`src/rtl/code_check_pkg.sv`:
```
// rtl/code_check_pkg.sv - shared types and constants for the button-code checker
package code_check_pkg;

    typedef enum logic [2:0] {
        ST_IDLE   = 3'd0,
        ST_ENTRY  = 3'd1,
        ST_CHECK  = 3'd2,
        ST_PASS   = 3'd3,
        ST_FAIL   = 3'd4,
        ST_LOCKED = 3'd5
    } state_t;

    typedef logic [1:0] symbol_t;

    localparam symbol_t SYM_BTN0 = 2'b00;
    localparam symbol_t SYM_BTN1 = 2'b01;
    localparam symbol_t SYM_BTN2 = 2'b10;

    localparam int NUM_SYMBOLS = 4;

    // Symbol idx of a packed 4-symbol code; symbol i lives at [2i+1:2i].
    function automatic symbol_t get_symbol(input logic [7:0] code, input logic [1:0] idx);
        case (idx)
            2'd0:    return code[1:0];
            2'd1:    return code[3:2];
            2'd2:    return code[5:4];
            default: return code[7:6];
        endcase
    endfunction

endpackage

```
`src/rtl/code_check_ctrl_cycle_timer.sv`:
```
// rtl/code_check_ctrl_cycle_timer.sv - 32-bit cycle counter with clear and limit compare
module cycle_timer (
    input  logic        clk,
    input  logic        reset_n,
    input  logic        clear,
    input  logic [31:0] limit,
    output logic        expired
);

    logic [31:0] count;

    // Free-running count, restarted from zero whenever the owner clears it.
    always_ff @(posedge clk or negedge reset_n) begin
        if (!reset_n) begin
            count <= 32'd0;
        end else if (clear) begin
            count <= 32'd0;
        end else begin
            count <= count + 32'd1;
        end
    end

    assign expired = (count == (limit - 32'd1));

endmodule

```
`src/rtl/code_check_ctrl.sv`:
```
// rtl/code_check_ctrl.sv - sequences one 4-symbol code entry and its early-exit check
module code_check_ctrl
    import code_check_pkg::*;
#(
    parameter logic [7:0]  SECRET         = 8'b10_01_00_10,
    parameter logic [31:0] CHECK_CYCLES   = 32'd1_000_000,
    parameter logic [31:0] HOLD_CYCLES    = 32'd100_000_000,
    parameter logic [1:0]  MAX_ATTEMPTS   = 2'd3,
    parameter logic [31:0] LOCKOUT_CYCLES = 32'd500_000_000
) (
    input  logic        clk,
    input  logic        reset_n,
    input  logic        start,
    input  logic        abort,
    input  logic        rx_done,
    input  logic [7:0]  rx_code,
    output logic        rx_clear,
    output logic        busy,
    output logic        unlock,
    output logic        fail,
    output logic        locked,
    output logic [2:0]  match_count,
    output logic [31:0] check_time,
    output logic [1:0]  fail_count
);

    localparam logic [1:0] LAST_SYM = 2'(NUM_SYMBOLS - 1);

    state_t      state;
    state_t      state_next;
    logic [7:0]  code_q;
    logic [1:0]  sym_idx;
    logic [31:0] timer_limit;
    logic        timer_clear;
    logic        timer_expired;
    logic        sym_match;
    logic        load_code;
    logic        advance;
    logic        enter_pass;
    logic        enter_fail;
    logic        lock_done;

    // The comparison walks the code one symbol per CHECK_CYCLES and stops at the
    // first mismatch, so check latency reveals the number of leading matches.
    assign sym_match = (get_symbol(code_q, sym_idx) == get_symbol(SECRET, sym_idx));

    // The single timer restarts on every state change and on every symbol step.
    assign timer_clear = (state_next != state) || advance;

    cycle_timer u_timer (
        .clk     (clk),
        .reset_n (reset_n),
        .clear   (timer_clear),
        .limit   (timer_limit),
        .expired (timer_expired)
    );

    // State register.
    always_ff @(posedge clk or negedge reset_n) begin
        if (!reset_n) begin
            state <= ST_IDLE;
        end else begin
            state <= state_next;
        end
    end

    // Next-state, per-state timer limit, datapath strobes and state-decoded outputs.
    always_comb begin
        state_next  = state;
        timer_limit = CHECK_CYCLES;
        load_code   = 1'b0;
        advance     = 1'b0;
        enter_pass  = 1'b0;
        enter_fail  = 1'b0;
        lock_done   = 1'b0;
        rx_clear    = 1'b1;
        busy        = 1'b0;
        unlock      = 1'b0;
        fail        = 1'b0;
        locked      = 1'b0;

        case (state)
            ST_IDLE: begin
                if (start) begin
                    state_next = ST_ENTRY;
                end
            end
            ST_ENTRY: begin
                rx_clear = 1'b0;
                busy     = 1'b1;
                if (abort) begin
                    state_next = ST_IDLE;
                end else if (rx_done) begin
                    load_code  = 1'b1;
                    state_next = ST_CHECK;
                end
            end
            ST_CHECK: begin
                busy        = 1'b1;
                timer_limit = CHECK_CYCLES;
                if (timer_expired) begin
                    if (!sym_match) begin
                        enter_fail = 1'b1;
                        state_next = ST_FAIL;
                    end else if (sym_idx == LAST_SYM) begin
                        enter_pass = 1'b1;
                        state_next = ST_PASS;
                    end else begin
                        advance = 1'b1;
                    end
                end
            end
            ST_PASS: begin
                unlock      = 1'b1;
                timer_limit = HOLD_CYCLES;
                if (timer_expired) begin
                    state_next = ST_IDLE;
                end
            end
            ST_FAIL: begin
                fail        = 1'b1;
                timer_limit = HOLD_CYCLES;
                if (timer_expired) begin
                    state_next = (fail_count == MAX_ATTEMPTS) ? ST_LOCKED : ST_IDLE;
                end
            end
            ST_LOCKED: begin
                locked      = 1'b1;
                timer_limit = LOCKOUT_CYCLES;
                if (timer_expired) begin
                    lock_done  = 1'b1;
                    state_next = ST_IDLE;
                end
            end
            default: begin
                state_next = ST_IDLE;
            end
        endcase
    end

    // Captured code, symbol pointer and the attempt statistics reported outward.
    always_ff @(posedge clk or negedge reset_n) begin
        if (!reset_n) begin
            code_q      <= 8'd0;
            sym_idx     <= 2'd0;
            match_count <= 3'd0;
            check_time  <= 32'd0;
            fail_count  <= 2'd0;
        end else begin
            if (load_code) begin
                code_q      <= rx_code;
                sym_idx     <= 2'd0;
                match_count <= 3'd0;
                check_time  <= 32'd0;
            end

            if (state == ST_CHECK) begin
                if (check_time != 32'hFFFF_FFFF) begin
                    check_time <= check_time + 32'd1;
                end
                if (timer_expired && sym_match) begin
                    match_count <= match_count + 3'd1;
                end
                if (advance) begin
                    sym_idx <= sym_idx + 2'd1;
                end
            end

            if (enter_pass || lock_done) begin
                fail_count <= 2'd0;
            end else if (enter_fail && (fail_count != MAX_ATTEMPTS)) begin
                fail_count <= fail_count + 2'd1;
            end
        end
    end

endmodule
```
`config.mk`:
```
export PLATFORM = asap7
export DESIGN_NAME = code_check_ctrl
export DESIGN_NICKNAME = d
export VERILOG_FILES = /design/src/rtl/code_check_pkg.sv /design/src/rtl/code_check_ctrl_cycle_timer.sv /design/src/rtl/code_check_ctrl.sv
export SDC_FILE = /design/constraint.sdc
export NUM_CORES = 1
export LEC_CHECK = 0
export BUFFER_PORTS_ARGS = -buffer_cell BUFx2_ASAP7_75t_R
export CAP_MARGIN = 25
export CORE_UTILIZATION = 31
export CORNER = TC
export CTS_CLUSTER_DIAMETER = 25
export DETAILED_ROUTE_END_ITERATION = 12
export PLACE_DENSITY_LB_ADDON = 0.12
export SLEW_MARGIN = 15
export SYNTH_ARGS = -nofsm -noshare
export SYNTH_HDL_FRONTEND = slang
export SYNTH_SLANG_ARGS = --single-unit
```
`constraint.sdc`:
```
# times in ps, capacitances in fF
create_clock -name clk -period 971 [get_ports clk]
set_input_delay 0 -clock clk [delete_from_list [all_inputs] [get_ports clk]]
set_output_delay 0 -clock clk [all_outputs]
set_load 1 [all_outputs]
```
# After elaboration in Yosys (flattened, before gate mapping)
# Cells that the tools add are included.
[word_totals]
reg_bits = 82
in_bits = 13
output_inout_bits = 42
wordCells = 83
[classes]
add_sub_neg = 6
eq_ne = 14
n_mux = 46
n_reduce_logical = 10
[ops]
columns = ["cell", "count"]
rows = [
  ["32-bit 2-to-1 mux", 4],
  ["32-bit by 1-bit adder with 32-bit output, second input constant", 2],
  ["29-bit case mux with 2 select lines", 1],
  ["3-bit 2-to-1 mux", 12],
  ["32-bit equality test", 1],
  ["32-bit inequality test, second input constant", 1],
  ["29-bit by 1-bit subtractor with 30-bit output, second input constant", 1],
  ["1-bit 2-to-1 mux", 21],
  ["3-bit case mux with 5 select lines", 1],
  ["2-bit 2-to-1 mux", 5],
  ["2-bit equality test, second input constant", 3],
  ["3-bit by 2-bit equality test with 1-bit output, second input constant", 2],
  ["3-bit equality test, second input constant", 2],
  ["2-bit case mux with 3 select lines", 1],
  ["2-bit OR reduction", 3],
  ["2-bit by 1-bit adder with 2-bit output, second input constant", 2],
  ["2-bit case mux with 2 select lines", 1],
  ["3-bit by 1-bit adder with 3-bit output, second input constant", 1],
  ["3-bit by 1-bit equality test with 1-bit output, second input constant", 1],
  ["3-bit logical NOT", 1],
  ["3-bit inequality test", 1],
  ["2-bit by 1-bit equality test with 1-bit output, second input constant", 1],
  ["2-bit equality test", 1],
  ["1-bit logical AND", 2],
  ["other kinds (4)", 5],
]

# Depth between registers and ports, before layout
# Gate-level depths: netlist of the first run.
[depth]
depth_word = 10
mapped_depth = 10
ltp_nobuf = 9

# By module
# Synthesis of the first run repeated with hierarchy kept, for this count alone.
[unflattened]
cells_unflattened = 634
hier_area_um2 = 84.331
[by_module_without_submodules]
columns = ["module", "n_inst", "cells_per_inst", "area_per_inst_um2", "seq_area_each_um2"]
rows = [
  ["code_check_ctrl", 1, 365, 46.379, 18.954],
  ["cycle_timer", 1, 269, 37.952, 12.131],
]

# Worst setup path after synthesis of the first run
# Ideal clock, no wire load.
[synth_timing]
path_type = "reg2reg"
from = "register u_timer.count[0]"
to = "register u_timer.count[30]"
setup_ps = 18.8
arrival_ps = 462.5
t_required_ps = 952.2
path_slack_ps = 489.7
stages_incl_launch_ff = 11
n_path_buf = 2
period_less_slack_ps = 481.3
path_cell_list = "DFFASRHQNx1 OR4x1 OR5x1 BUFx3 OR4x1 OR4x1 BUFx3 OR4x1 OR3x1 XOR2x2 AND2x2"
[synth_via]
elab_chain_len = 6
elab_cells_between_ends = 11
classes_between = "add/sub: 1; eq/ne: 2; mux: 7; reduce/logical: 1"
[synth_lines]
columns = ["item", "line", "text"]
rows = [
  ["start, declared", "code_check_ctrl_cycle_timer.sv:10", "logic [31:0] count;"],
  ["start signal, assigned", "code_check_ctrl_cycle_timer.sv:19", "count <= count + 32'd1;"],
  ["32-bit equality test", "code_check_ctrl_cycle_timer.sv:23", "assign expired = (count == (limit - 32'd1));"],
  ["3-bit 2-to-1 mux (on tied branches)", "-", ""],
  ["3-bit case mux with 5 select lines", "code_check_ctrl.sv:82", "case (state)"],
  ["3-bit inequality test", "code_check_ctrl.sv:48", "assign timer_clear = (state_next != state) || advance;"],
  ["1-bit logical OR", "code_check_ctrl.sv:48", ""],
  ["32-bit 2-to-1 mux *", "code_check_ctrl_cycle_timer.sv:16", "end else if (clear) begin"],
]
# Every way passes the cells marked *; elsewhere a longest branch is shown, timed or not.
# A chain may end at the register's enable or synchronous reset.

# Final worst setup path of the first run
# Same ends and word-level chain as after synthesis.

==> metrics.md, run 1 <==
| Metric | Value |
|---|---|
| Status | `complete, no violations` |
| CTS sink count | `82` |
| Fraction of registers with async set/reset | `100%` |
| Fin Hold WS | `3.11 ps` |
| Synthesis-to-layout area growth | `20.3%` |
| GR Util All Layers | `6.24%` |
| Vias | `4,921` |
| Grt M3 use | `12.5%` |
| Worst Path Arrival | `562 ps` |
| Commonest cells in the synthesized netlist | `DFFASRHQNx1, INVx1, AND3x1` |
| Total power | `0.000265 W` |
| Number of CTS-inserted buffers | `9` |
| # hold bufs at CTS | `30` |
| Die H | `16.6 um` |
| Clk pin slew, worst setup/hold paths | `25 ps` |
| Setup TNS | `0 ps` |
| Most common cell in the netlist | `DFFASRHQNx1` |
| Layout Cells excl Fill | `745` |
| Flops & latches, synth | `82` |
| Tightest Pin Transition | `196 ps` |
| Buf+Inv Stages, Crit Path | `0` |
| Largest net degree at the start of global routing | `43` |
| Minimum clock period | `515 ps` |
| Wirelength per Cell | `1.88 um` |
| CTS max path bufs | `2` |
| Worst-path maximum fanout | `10` |
| Synth top area cells | `DFFASRHQNx1, AND3x1, AO21x1` |
| Critical path's slowest cell | `DFFASRHQNx1` |
| Crit path kind | `register to register` |
| Hpwl dp | `1010 um` |
| Register area share after synthesis | `46.8%` |
| # port buffers | `54` |
| Max-slew headroom | `38.7%` |
| Share of the synthesized area in the top cell type | `46.8%` |
| Busiest grt layer | `M2` |
| Diodes inserted | `0` |
| Row count | `53` |
| Nets | `648` |
| Initial core utilization | `31.8%` |
| Clock skew | `4.31 ps` |
| Crit path capture type | `register` |
| Global-route wire length before repair | `2260 um` |
| Root Buffer | `BUFx4` |
| Post-CTS setup buffers | `0` |
| Die width | `16.6 um` |
| Insertion delay to the later sink of the worst-skew pair | `64 ps` |
| Residual DRC | `0` |
| Pins over their slew limit | `0` |
| Post-Route WL | `1400 um` |
| Routed Antenna Nets | `0` |
| Synth Area per Inst | `0.141 sq um` |
| Worst VDD drop | `0.000870 V` |
| Drt first pass iters | `3` |
| Full die area | `277 sq um` |
| Cell count after placement | `698` |
| Most used DFF post-synth | `DFFASRHQNx1` |
| Largest delay share family, worst path | `simple AND/OR/NAND/NOR gates` |
| Total core area | `209 sq um` |
| Setup Viol. Count Final | `0` |
| Max frequency | `1940 MHz` |
| Share of cells above drive strength 1 | `27.1%` |
| Crit-path max cell delay | `79 ps` |
| Worst-path cell chain | `OR4x1, OR5x1, OR4x1, OR4x1, OR4x1, OR3x1, XOR2x2, AND2x2` |
| Final hold violation count | `0` |
| Synth warn | `1` |
| Maxcap violations | `0` |
| Worst EP required | `1017 ps` |
| Iteration-0 DRC Markers | `113` |
| GR Util M4 | `1.35%` |
| # resized after CTS | `0` |
| H-tree depth | `3` |
| RSZ-0062 raised after global routing | `no` |
| CTS tree | `done` |
| Post-synthesis cell count | `471` |
| P_leak | `56.1 nW` |
| Total grt overflow | `0` |
| Synth cell types | `34` |
| GP Congestion | `0.552` |
| Power Density | `3320 nW/um^2` |
| Most common cell on crit path | `OR4x1` |
| Vias in the first global route | `4,546` |
| Final Cycle Share | `53.1%` |
| M2 GRT Util | `14.7%` |
| Hold Path Class | `primary input to async pin` |
| Vias per std cell | `6.61` |
| Crit start category | `register` |
| Synth area leader | `DFFASRHQNx1` |
| I/O Pins | `55` |
| Post-Syn Area | `66.4 sq um` |
-- report_power, final --
group	switching, W	total, W	internal, W
Sequential	0.0000192	0.000108	0.0000890
Clock	0.0000336	0.0000600	0.0000264
Combinational	0.0000497	0.0000966	0.0000469
Total	0.000102	0.000265	0.000162
-- worst paths after layout --
path / from / end / slack [ps] / cells past startpoint
min: reset_n / code_q[1] / 3 / 4
max: u_timer.count[0] / u_timer.count[30] / 456 / 8
max in group asynchronous: reset_n / u_timer.count[11] / 908 / 4
min reg2reg: check_time[16] / check_time[16] / 59 / 1
min in group clk: rx_code[7] / code_q[7] / 6 / 5
max reg2reg: u_timer.count[0] / u_timer.count[30] / 456 / 8
-- logic make-up (layout without fill, tap and decap cells) --
kind of cell	count (synthesis)	in the layout	synth area share, %
buffers and inverters	81	168	6.09
DFF	82	82	46.8
AOI/OAI and AO/OA	97	97	16.6
xor gates and xnor gates	10	10	2.42
other	1	82	0.0659
and+or+nand+nor	200	200	28.0
-- cells in the final DEF, fill, tap and decap left out, types with 9 or more instances in the layout --
| cell type | netlist | routed |
|---|---|---|
| NAND2x1 | 18 | 18 |
| OR5x1 | 9 | 9 |
| OAI21x1 | 26 | 26 |
| NOR2x1 | 22 | 22 |
| AO21x1 | 36 | 36 |
| INVx1 | 65 | 65 |
| OR2x2 | 14 | 14 |
| OA211x2 | 10 | 10 |
| DFFASRHQNx1 | 82 | 82 |
| OR4x1 | 17 | 17 |
| AND2x2 | 19 | 19 |
| AND3x1 | 51 | 51 |
| BUFx2 | 14 | 88 |
| BUFx4 | 0 | 9 |
| OR3x1 | 36 | 36 |
| TIEHIx1 | 1 | 82 |
-- worst register-to-register path: cells and delay by family (launching register included) --
family,cells,stage delay (ps)
flops,1,79
xor+xnor,1,39
simple gates,7,380
-- flip-flops by register name (all words and copies together), names as in the netlist --
signal         count
fail_count         2
code_q             8
sym_idx            2
state              3
match_count        3
check_time        32
u_timer.count     32
-- metal layers --
| metal | share of wire (%) | up-vias | wire length [um] |
|---|---|---|---|
| M1 | - | 1881 | - |
| M2 | 43 | 2812 | 596 |
| M3 | 49 | 187 | 686 |
| M4 | 5.4 | 41 | 76 |
| M5 | 2.6 | 0 | 37 |
| M6 | 0 | 0 | 0 |
| M7 | 0 | - | 0 |
-- stage by stage --
| stage | setup slack (ps) | area (sq um) | util [%] |
|---|---|---|---|
| 6_report | 456 | 79.8 | 38.2 |
| 5_1_grt | 439 | 79.8 | 38.2 |
| 4_1_cts | 455 | 79.7 | 38.2 |
| 3_5_place_dp | 459 | 75.9 | 36.4 |
| 3_3_place_gp | 467 | 75.9 | 36.4 |
| 2_1_floorplan | 490 | 69.9 | - |
-- cell type report --
type | count | area (sq um)
inverters | 65 | 2.84
clock buffers | 13 | 1.41
fillers | 1080 | 129
flip-flops and latches | 82 | 31.1
repair buffers | 88 | 6.44
well taps | 106 | 3.09
clock inverters | 2 | 0.146
tie cells | 82 | 3.59
multi-input cells | 307 | 31.2
Power figures use the tool's default switching activity.
==> run 2, diff against run 1 <==
ABC_AREA = 1   (was unset)
clock period = 510 ps   (was 971 ps; I/O delays follow)
==> run 2 against run 1 <==
Effect of this change: combinational power is 85% lower; utilization fell by 1.8 points; die area is 29% higher.
==> metrics.md, run 2 <==
| Metric | Value |
|---|---|
| Status | `complete, no violations` |
| Synth warn | `1` |
| Cell count after placement | `869` |
| Wirelength per Cell | `1.97 um` |
| Final hold violation count | `0` |
| Drt first pass iters | `2` |
| Initial core utilization | `31.3%` |
| Post-synthesis cell count | `618` |
| Clk pwr share | `47.7%` |
| Total grt overflow | `0` |
| GP Congestion | `0.536` |
| CTS tree | `done` |
| Minimum clock period | `461 ps` |
| M2 wire length | `787 um` |
| Insertion delay to the later sink of the worst-skew pair | `66 ps` |
| RSZ-0062 raised after global routing | `no` |
| Layout Cells excl Fill | `922` |
| Die H | `18.9 um` |
| Row count | `62` |
| Hold Path Class | `primary input to async pin` |
| CTS sink count | `82` |
| Full die area | `357 sq um` |
| Fraction of registers with async set/reset | `100%` |
| Most frequent cells in the layout | `NOR2x1, BUFx2, INVx1, DFFASRHQNx1, TIEHIx1` |
| Worst EP required | `567 ps` |
| Post-Syn Area | `88.4 sq um` |
| M4 WL post-DR | `98 um` |
| Most used DFF post-synth | `DFFASRHQNx1` |
| Critical path startpoint | `state[0]` |
| NetSw | `0.0000817 W` |
| Vias per std cell | `6.23` |
| Total core area | `282 sq um` |
| Global-route wire length before repair | `2900 um` |
| Share of cells above drive strength 1 | `28.8%` |
| Reg2Reg Launch Point | `state[0]` |
| Crit path kind | `register to register` |
| Number of CTS-inserted buffers | `9` |
| Worst Reg-to-Reg Cells | `12` |
| Commonest cells in the synthesized netlist | `NOR2x1, INVx1, DFFASRHQNx1` |
| Residual DRC | `0` |
| Hpwl dp | `1350 um` |
| Top flop regs | `check_time: 32 flops, u_timer.count: 32 flops, code_q: 8 flops` |
| Share of the synthesized area in the top cell type | `35.2%` |
| Vias in the first global route | `5,528` |
| Worst VDD drop | `0.000786 V` |
| Synth top area cells | `DFFASRHQNx1, NOR3x2, NOR2x1` |
| Synth area leader | `DFFASRHQNx1` |
| Register area share after synthesis | `35.2%` |
| Fill cells | `1,403` |
| Largest net degree at the start of global routing | `40` |
| Crit start category | `register` |
| Root Buffer | `BUFx4` |
| Synth Area per Inst | `0.143 sq um` |
| Diodes inserted | `0` |
| Comb pwr share | `5.6%` |
| Clk pin slew, worst setup/hold paths | `28 ps` |
| Routed Antenna Nets | `0` |
| Tightest Pin Transition | `186 ps` |
| Post-CTS setup buffers | `0` |
| CTS max path bufs | `2` |
| Crit path capture type | `register` |
| Nets | `807` |
| Internal | `0.000177 W` |
| # port buffers | `54` |
| Iteration-0 DRC Markers | `89` |
| Total power | `0.000258 W` |
| Clock skew | `4.99 ps` |
| Synthesis-to-layout area growth | `16.1%` |
| Pins over their slew limit | `0` |
| Vias | `5,742` |
| Setup TNS | `0 ps` |
| Most common cell in the netlist | `NOR2x1` |
| Routed M3 length | `895 um` |
| Commonest non-fill, non-tap cell in the layout | `NOR2x1` |
| P_leak | `86.4 nW` |
| Synth cell types | `37` |
| Sw Share | `31.6%` |
| I/O Pins | `55` |
| GR Util All Layers | `6.36%` |
| Seq pwr share | `46.6%` |
| Final Cycle Share | `90.3%` |
| H-tree depth | `3` |
| Worst-path maximum fanout | `11` |
| Die width | `18.9 um` |
| Max frequency | `2170 MHz` |
| Post-Route WL | `1820 um` |
| Flops & latches, synth | `82` |
| Power Density | `2520 nW/um^2` |
| Max-slew headroom | `41.9%` |
| Maxcap violations | `0` |
| Setup Viol. Count Final | `0` |
| Worst Path Arrival | `518 ps` |
## run 2: kinds of logic (layout without fill, tap and decap cells)
logic type / after synthesis / count (layout) / share of synthesized area [%]
buffers and inverters: 111 / 210 / 7.64
AO/OA/AOI/OAI: 83 / 83 / 10.0
AND/OR/NAND/NOR: 313 / 313 / 42.1
other: 1 / 82 / 0.0495
XOR/XNOR: 28 / 28 / 5.08
flip-flops: 82 / 82 / 35.2
## run 2: power groups by stage
| stage | logic (W) | clock network, W | registers (W) |
|---|---|---|---|
| after floorplan | 0.00000468 | 0 | 0.000125 |
| after global placement | 0.0000105 | 0 | 0.000125 |
| after detailed placement | 0.0000106 | 0 | 0.000125 |
| after CTS | 0.0000146 | 0.000127 | 0.000121 |
| after global routing | 0.0000159 | 0.000132 | 0.000120 |
| final | 0.0000146 | 0.000123 | 0.000121 |
## run 2: timing repair
item,in CTS,in global routing
gates resized for setup,0,0
endpoints found under the hold margin,59,0
hold buffers,38,0
## run 2: worst paths after layout
| path | to | slack [ps] |
|---|---|---|
| setup / recovery | u_timer.count[0] | 49 |
| hold / removal | sym_idx[0] | 9 |
| setup reg to reg | u_timer.count[0] | 49 |
| hold reg to reg | match_count[2] | 56 |
| max in group asynchronous | code_q[1] | 423 |
| min in group clk | check_time[25] | 11 |
## run 2: worst max-delay path, stage by stage, from the launching register on
cell	delay, ps
DFFASRHQNx1	104
INVx5	30
NAND3x1	32
NAND3x2	30
NOR2x1	20
NOR2x1	15
NAND3x1	18
OR3x1	51
NAND2x1	25
NOR2x1	20
NAND2x2	32
BUFx6f	44
NOR3x1	25
## run 2: per-stage QoR
step / utilization (%) / area, sq um / hold WS [ps] / setup WS [ps]
after CTS: 36.4 / 103 / 7.20 / 49.1
after global routing: 36.4 / 103 / 7.35 / 29.5
after floorplan: - / 91.9 / -21.2 / 119
after global placement: 34.8 / 98.2 / 25.1 / 57.4
final: 36.4 / 103 / 8.71 / 49.3
after detailed placement: 34.8 / 98.2 / 25.2 / 55.6
## run 2: layout make-up
type	instances	area [sq um]	area share [%]
inverter	91	4.16	4.05
tie	82	3.59	3.49
sequential	82	31.1	30.3
multi-input combinational	424	50.5	49.2
clock inverter	3	0.277	0.270
timing repair buffer	104	8.05	7.84
clock buffer	12	1.37	1.34
tap	124	3.62	3.52
## run 2: layer usage
layer / vias to the layer above / part of all wire, % / GRT usage [%]
M3: 181 / 49 / 12.9
M4: 34 / 5.4 / 1.49
M7: - / 0 / 0
M5: 0 / 1.9 / 1.38
M2: 3314 / 43 / 15.2
M6: 0 / 0 / 0
M1: 2213 / - / -
==> run 3, diff against run 2 <==
CORE_UTILIZATION = 55   (was 31)
==> run 3 against run 2 <==
Effect of this change: die area fell by 40%; combinational power fell by 6%; first-iteration DRC count rose by 26%; largest cell class unchanged; largest power group unchanged.
==> metrics.md, run 3 (synthesized netlist as in run 2, its figures left out) <==
| Metric | Value |
|---|---|
| Status | `complete, no violations` |
| Fill cells | `832` |
| Iteration-0 DRC Markers | `112` |
| Post-CTS setup buffers | `0` |
| Drt first pass iters | `4` |
| Insertion delay to the later sink of the worst-skew pair | `66 ps` |
| GR Util All Layers | `9.66%` |
| Global-route wire length before repair | `2650 um` |
| Setup TNS | `0 ps` |
| Fin Hold WS | `3.54 ps` |
| Crit start category | `register` |
| Post-Route WL | `1620 um` |
| Power Density | `2630 nW/um^2` |
| I/O Pins | `55` |
| Setup Viol. Count Final | `0` |
| Crit path kind | `register to register` |
| Max-slew headroom | `35.0%` |
| Root Buffer | `BUFx4` |
| Synthesis-to-layout area growth | `14.8%` |
| Highest routed layer | `M5` |
| Worst-path maximum fanout | `15` |
| Most frequent cells in the layout | `NOR2x1, INVx1, BUFx2, DFFASRHQNx1, TIEHIx1` |
| Routed M3 length | `856 um` |
| Commonest non-fill, non-tap cell in the layout | `NOR2x1` |
| Design area | `102 sq um` |
| Routed Antenna Nets | `0` |
| Area of the multi-input gates | `50.5 sq um` |
| Hold Path Class | `primary input to register` |
| Clock skew | `4.86 ps` |
| Minimum clock period | `454 ps` |
| H-tree depth | `3` |
| Largest net degree at the start of global routing | `46` |
| Final Cycle Share | `89.1%` |
| Worst EP required | `569 ps` |
| Finished Core Util | `64.7%` |
| Clk pin slew, worst setup/hold paths | `25 ps` |
| Layout Cells excl Fill | `886` |
| Worst Path Arrival | `513 ps` |
| Nets | `802` |
| GP Congestion | `0.594` |
| Worst VDD drop | `0.00128 V` |
| Die H | `14.7 um` |
| # port buffers | `54` |
| Total core area | `157 sq um` |
| CTS sink count | `82` |
| Share of cells above drive strength 1 | `28.5%` |
| Pins over their slew limit | `0` |
| CTS tree | `done` |
| Vias in the first global route | `5,534` |
| Placed Area | `97.3 sq um` |
| Vias per std cell | `6.49` |
| Hpwl dp | `1240 um` |
| CTS max path bufs | `2` |
| Maxcap violations | `0` |
| Wirelength per Cell | `1.83 um` |
| Total grt overflow | `0` |
| Vias | `5,753` |
| Die width | `14.7 um` |
| Number of CTS-inserted buffers | `9` |
| Top flop regs | `check_time: 32 flops, u_timer.count: 32 flops, code_q: 8 flops` |
| P_leak | `86.1 nW` |
| Tightest Pin Transition | `208 ps` |
| Full die area | `215 sq um` |
| Cell count after placement | `839` |
| Crit path capture type | `register` |
| Diodes inserted | `0` |
| Sequential cell area | `31.1 sq um` |
| M2 wire length | `593 um` |
| M4 WL post-DR | `134 um` |
| Max frequency | `2200 MHz` |
| Final hold violation count | `0` |
| Row count | `46` |
| Initial core utilization | `56.3%` |
| Residual DRC | `0` |
| RSZ-0062 raised after global routing | `no` |
-- run 3: layout make-up --
| class | count | share of cell area (%) |
|---|---|---|
| inverter | 91 | 4.09 |
| timing repair buffer | 99 | 7.43 |
| clock inverter | 2 | 0.187 |
| tap | 92 | 2.64 |
| multi-input combinational | 424 | 49.8 |
| sequential | 82 | 30.6 |
| clock buffer | 14 | 1.72 |
| tie | 82 | 3.53 |
-- run 3: through the flow --
stage                     total power, W  setup WS [ps]
final                           0.000267           55.6
after global routing            0.000276           37.0
after CTS                       0.000269           58.9
after detailed placement        0.000135           64.3
after global placement          0.000135           70.2
after floorplan                 0.000129            119
-- run 3: final timing paths --
check | from | end | slack (ps) | cells past startpoint
worst max-delay path | state[2] | u_timer.count[0] | 56 | 12
min in group asynchronous | reset_n | state[0] | 12 | 5
worst min-delay path | rx_code[2] | code_q[2] | 4 | 5
worst max register to register | state[2] | u_timer.count[0] | 56 | 12
worst min register to register | match_count[2] | match_count[2] | 56 | 1
max in group asynchronous | reset_n | u_timer.count[25] | 423 | 5
-- run 3: per-layer routing --
| layer | vias up | global-route usage, % |
|---|---|---|
| M4 | 39 | 2.72 |
| M3 | 266 | 20.8 |
| M6 | 0 | 0 |
| M5 | 0 | 2.15 |
| M2 | 3243 | 21.2 |
| M7 | - | 0 |
| M1 | 2205 | - |
-- run 3: worst max-delay path: stages, from the launching register on --
cell         delay, ps
DFFASRHQNx1        101
INVx4               32
NAND3x1             32
NAND3x2             34
NOR2x1              19
NOR2x1              15
NAND3x1             17
OR3x1               51
NAND2x1             25
NOR2x1              20
NAND2x2             19
BUFx6f              41
NOR3x1              29
-- run 3: what timing repair did --
| action | CTS | global route |
|---|---|---|
| hold endpoints to repair | 56 | 1 |
| gates resized for setup | 0 | 0 |
| setup endpoints to repair | 0 | 0 |
| hold buffers | 30 | 1 |
-- run 3: power breakdown --
group	internal, W	leakage (nW)	switching, W	total, W
sequential	0.000121	13.3	0	0.000121
combinational	0.00000369	70.3	0.00000992	0.0000137
clock	0.0000652	2.46	0.0000678	0.000133
total	0.000189	86.1	0.0000777	0.000267
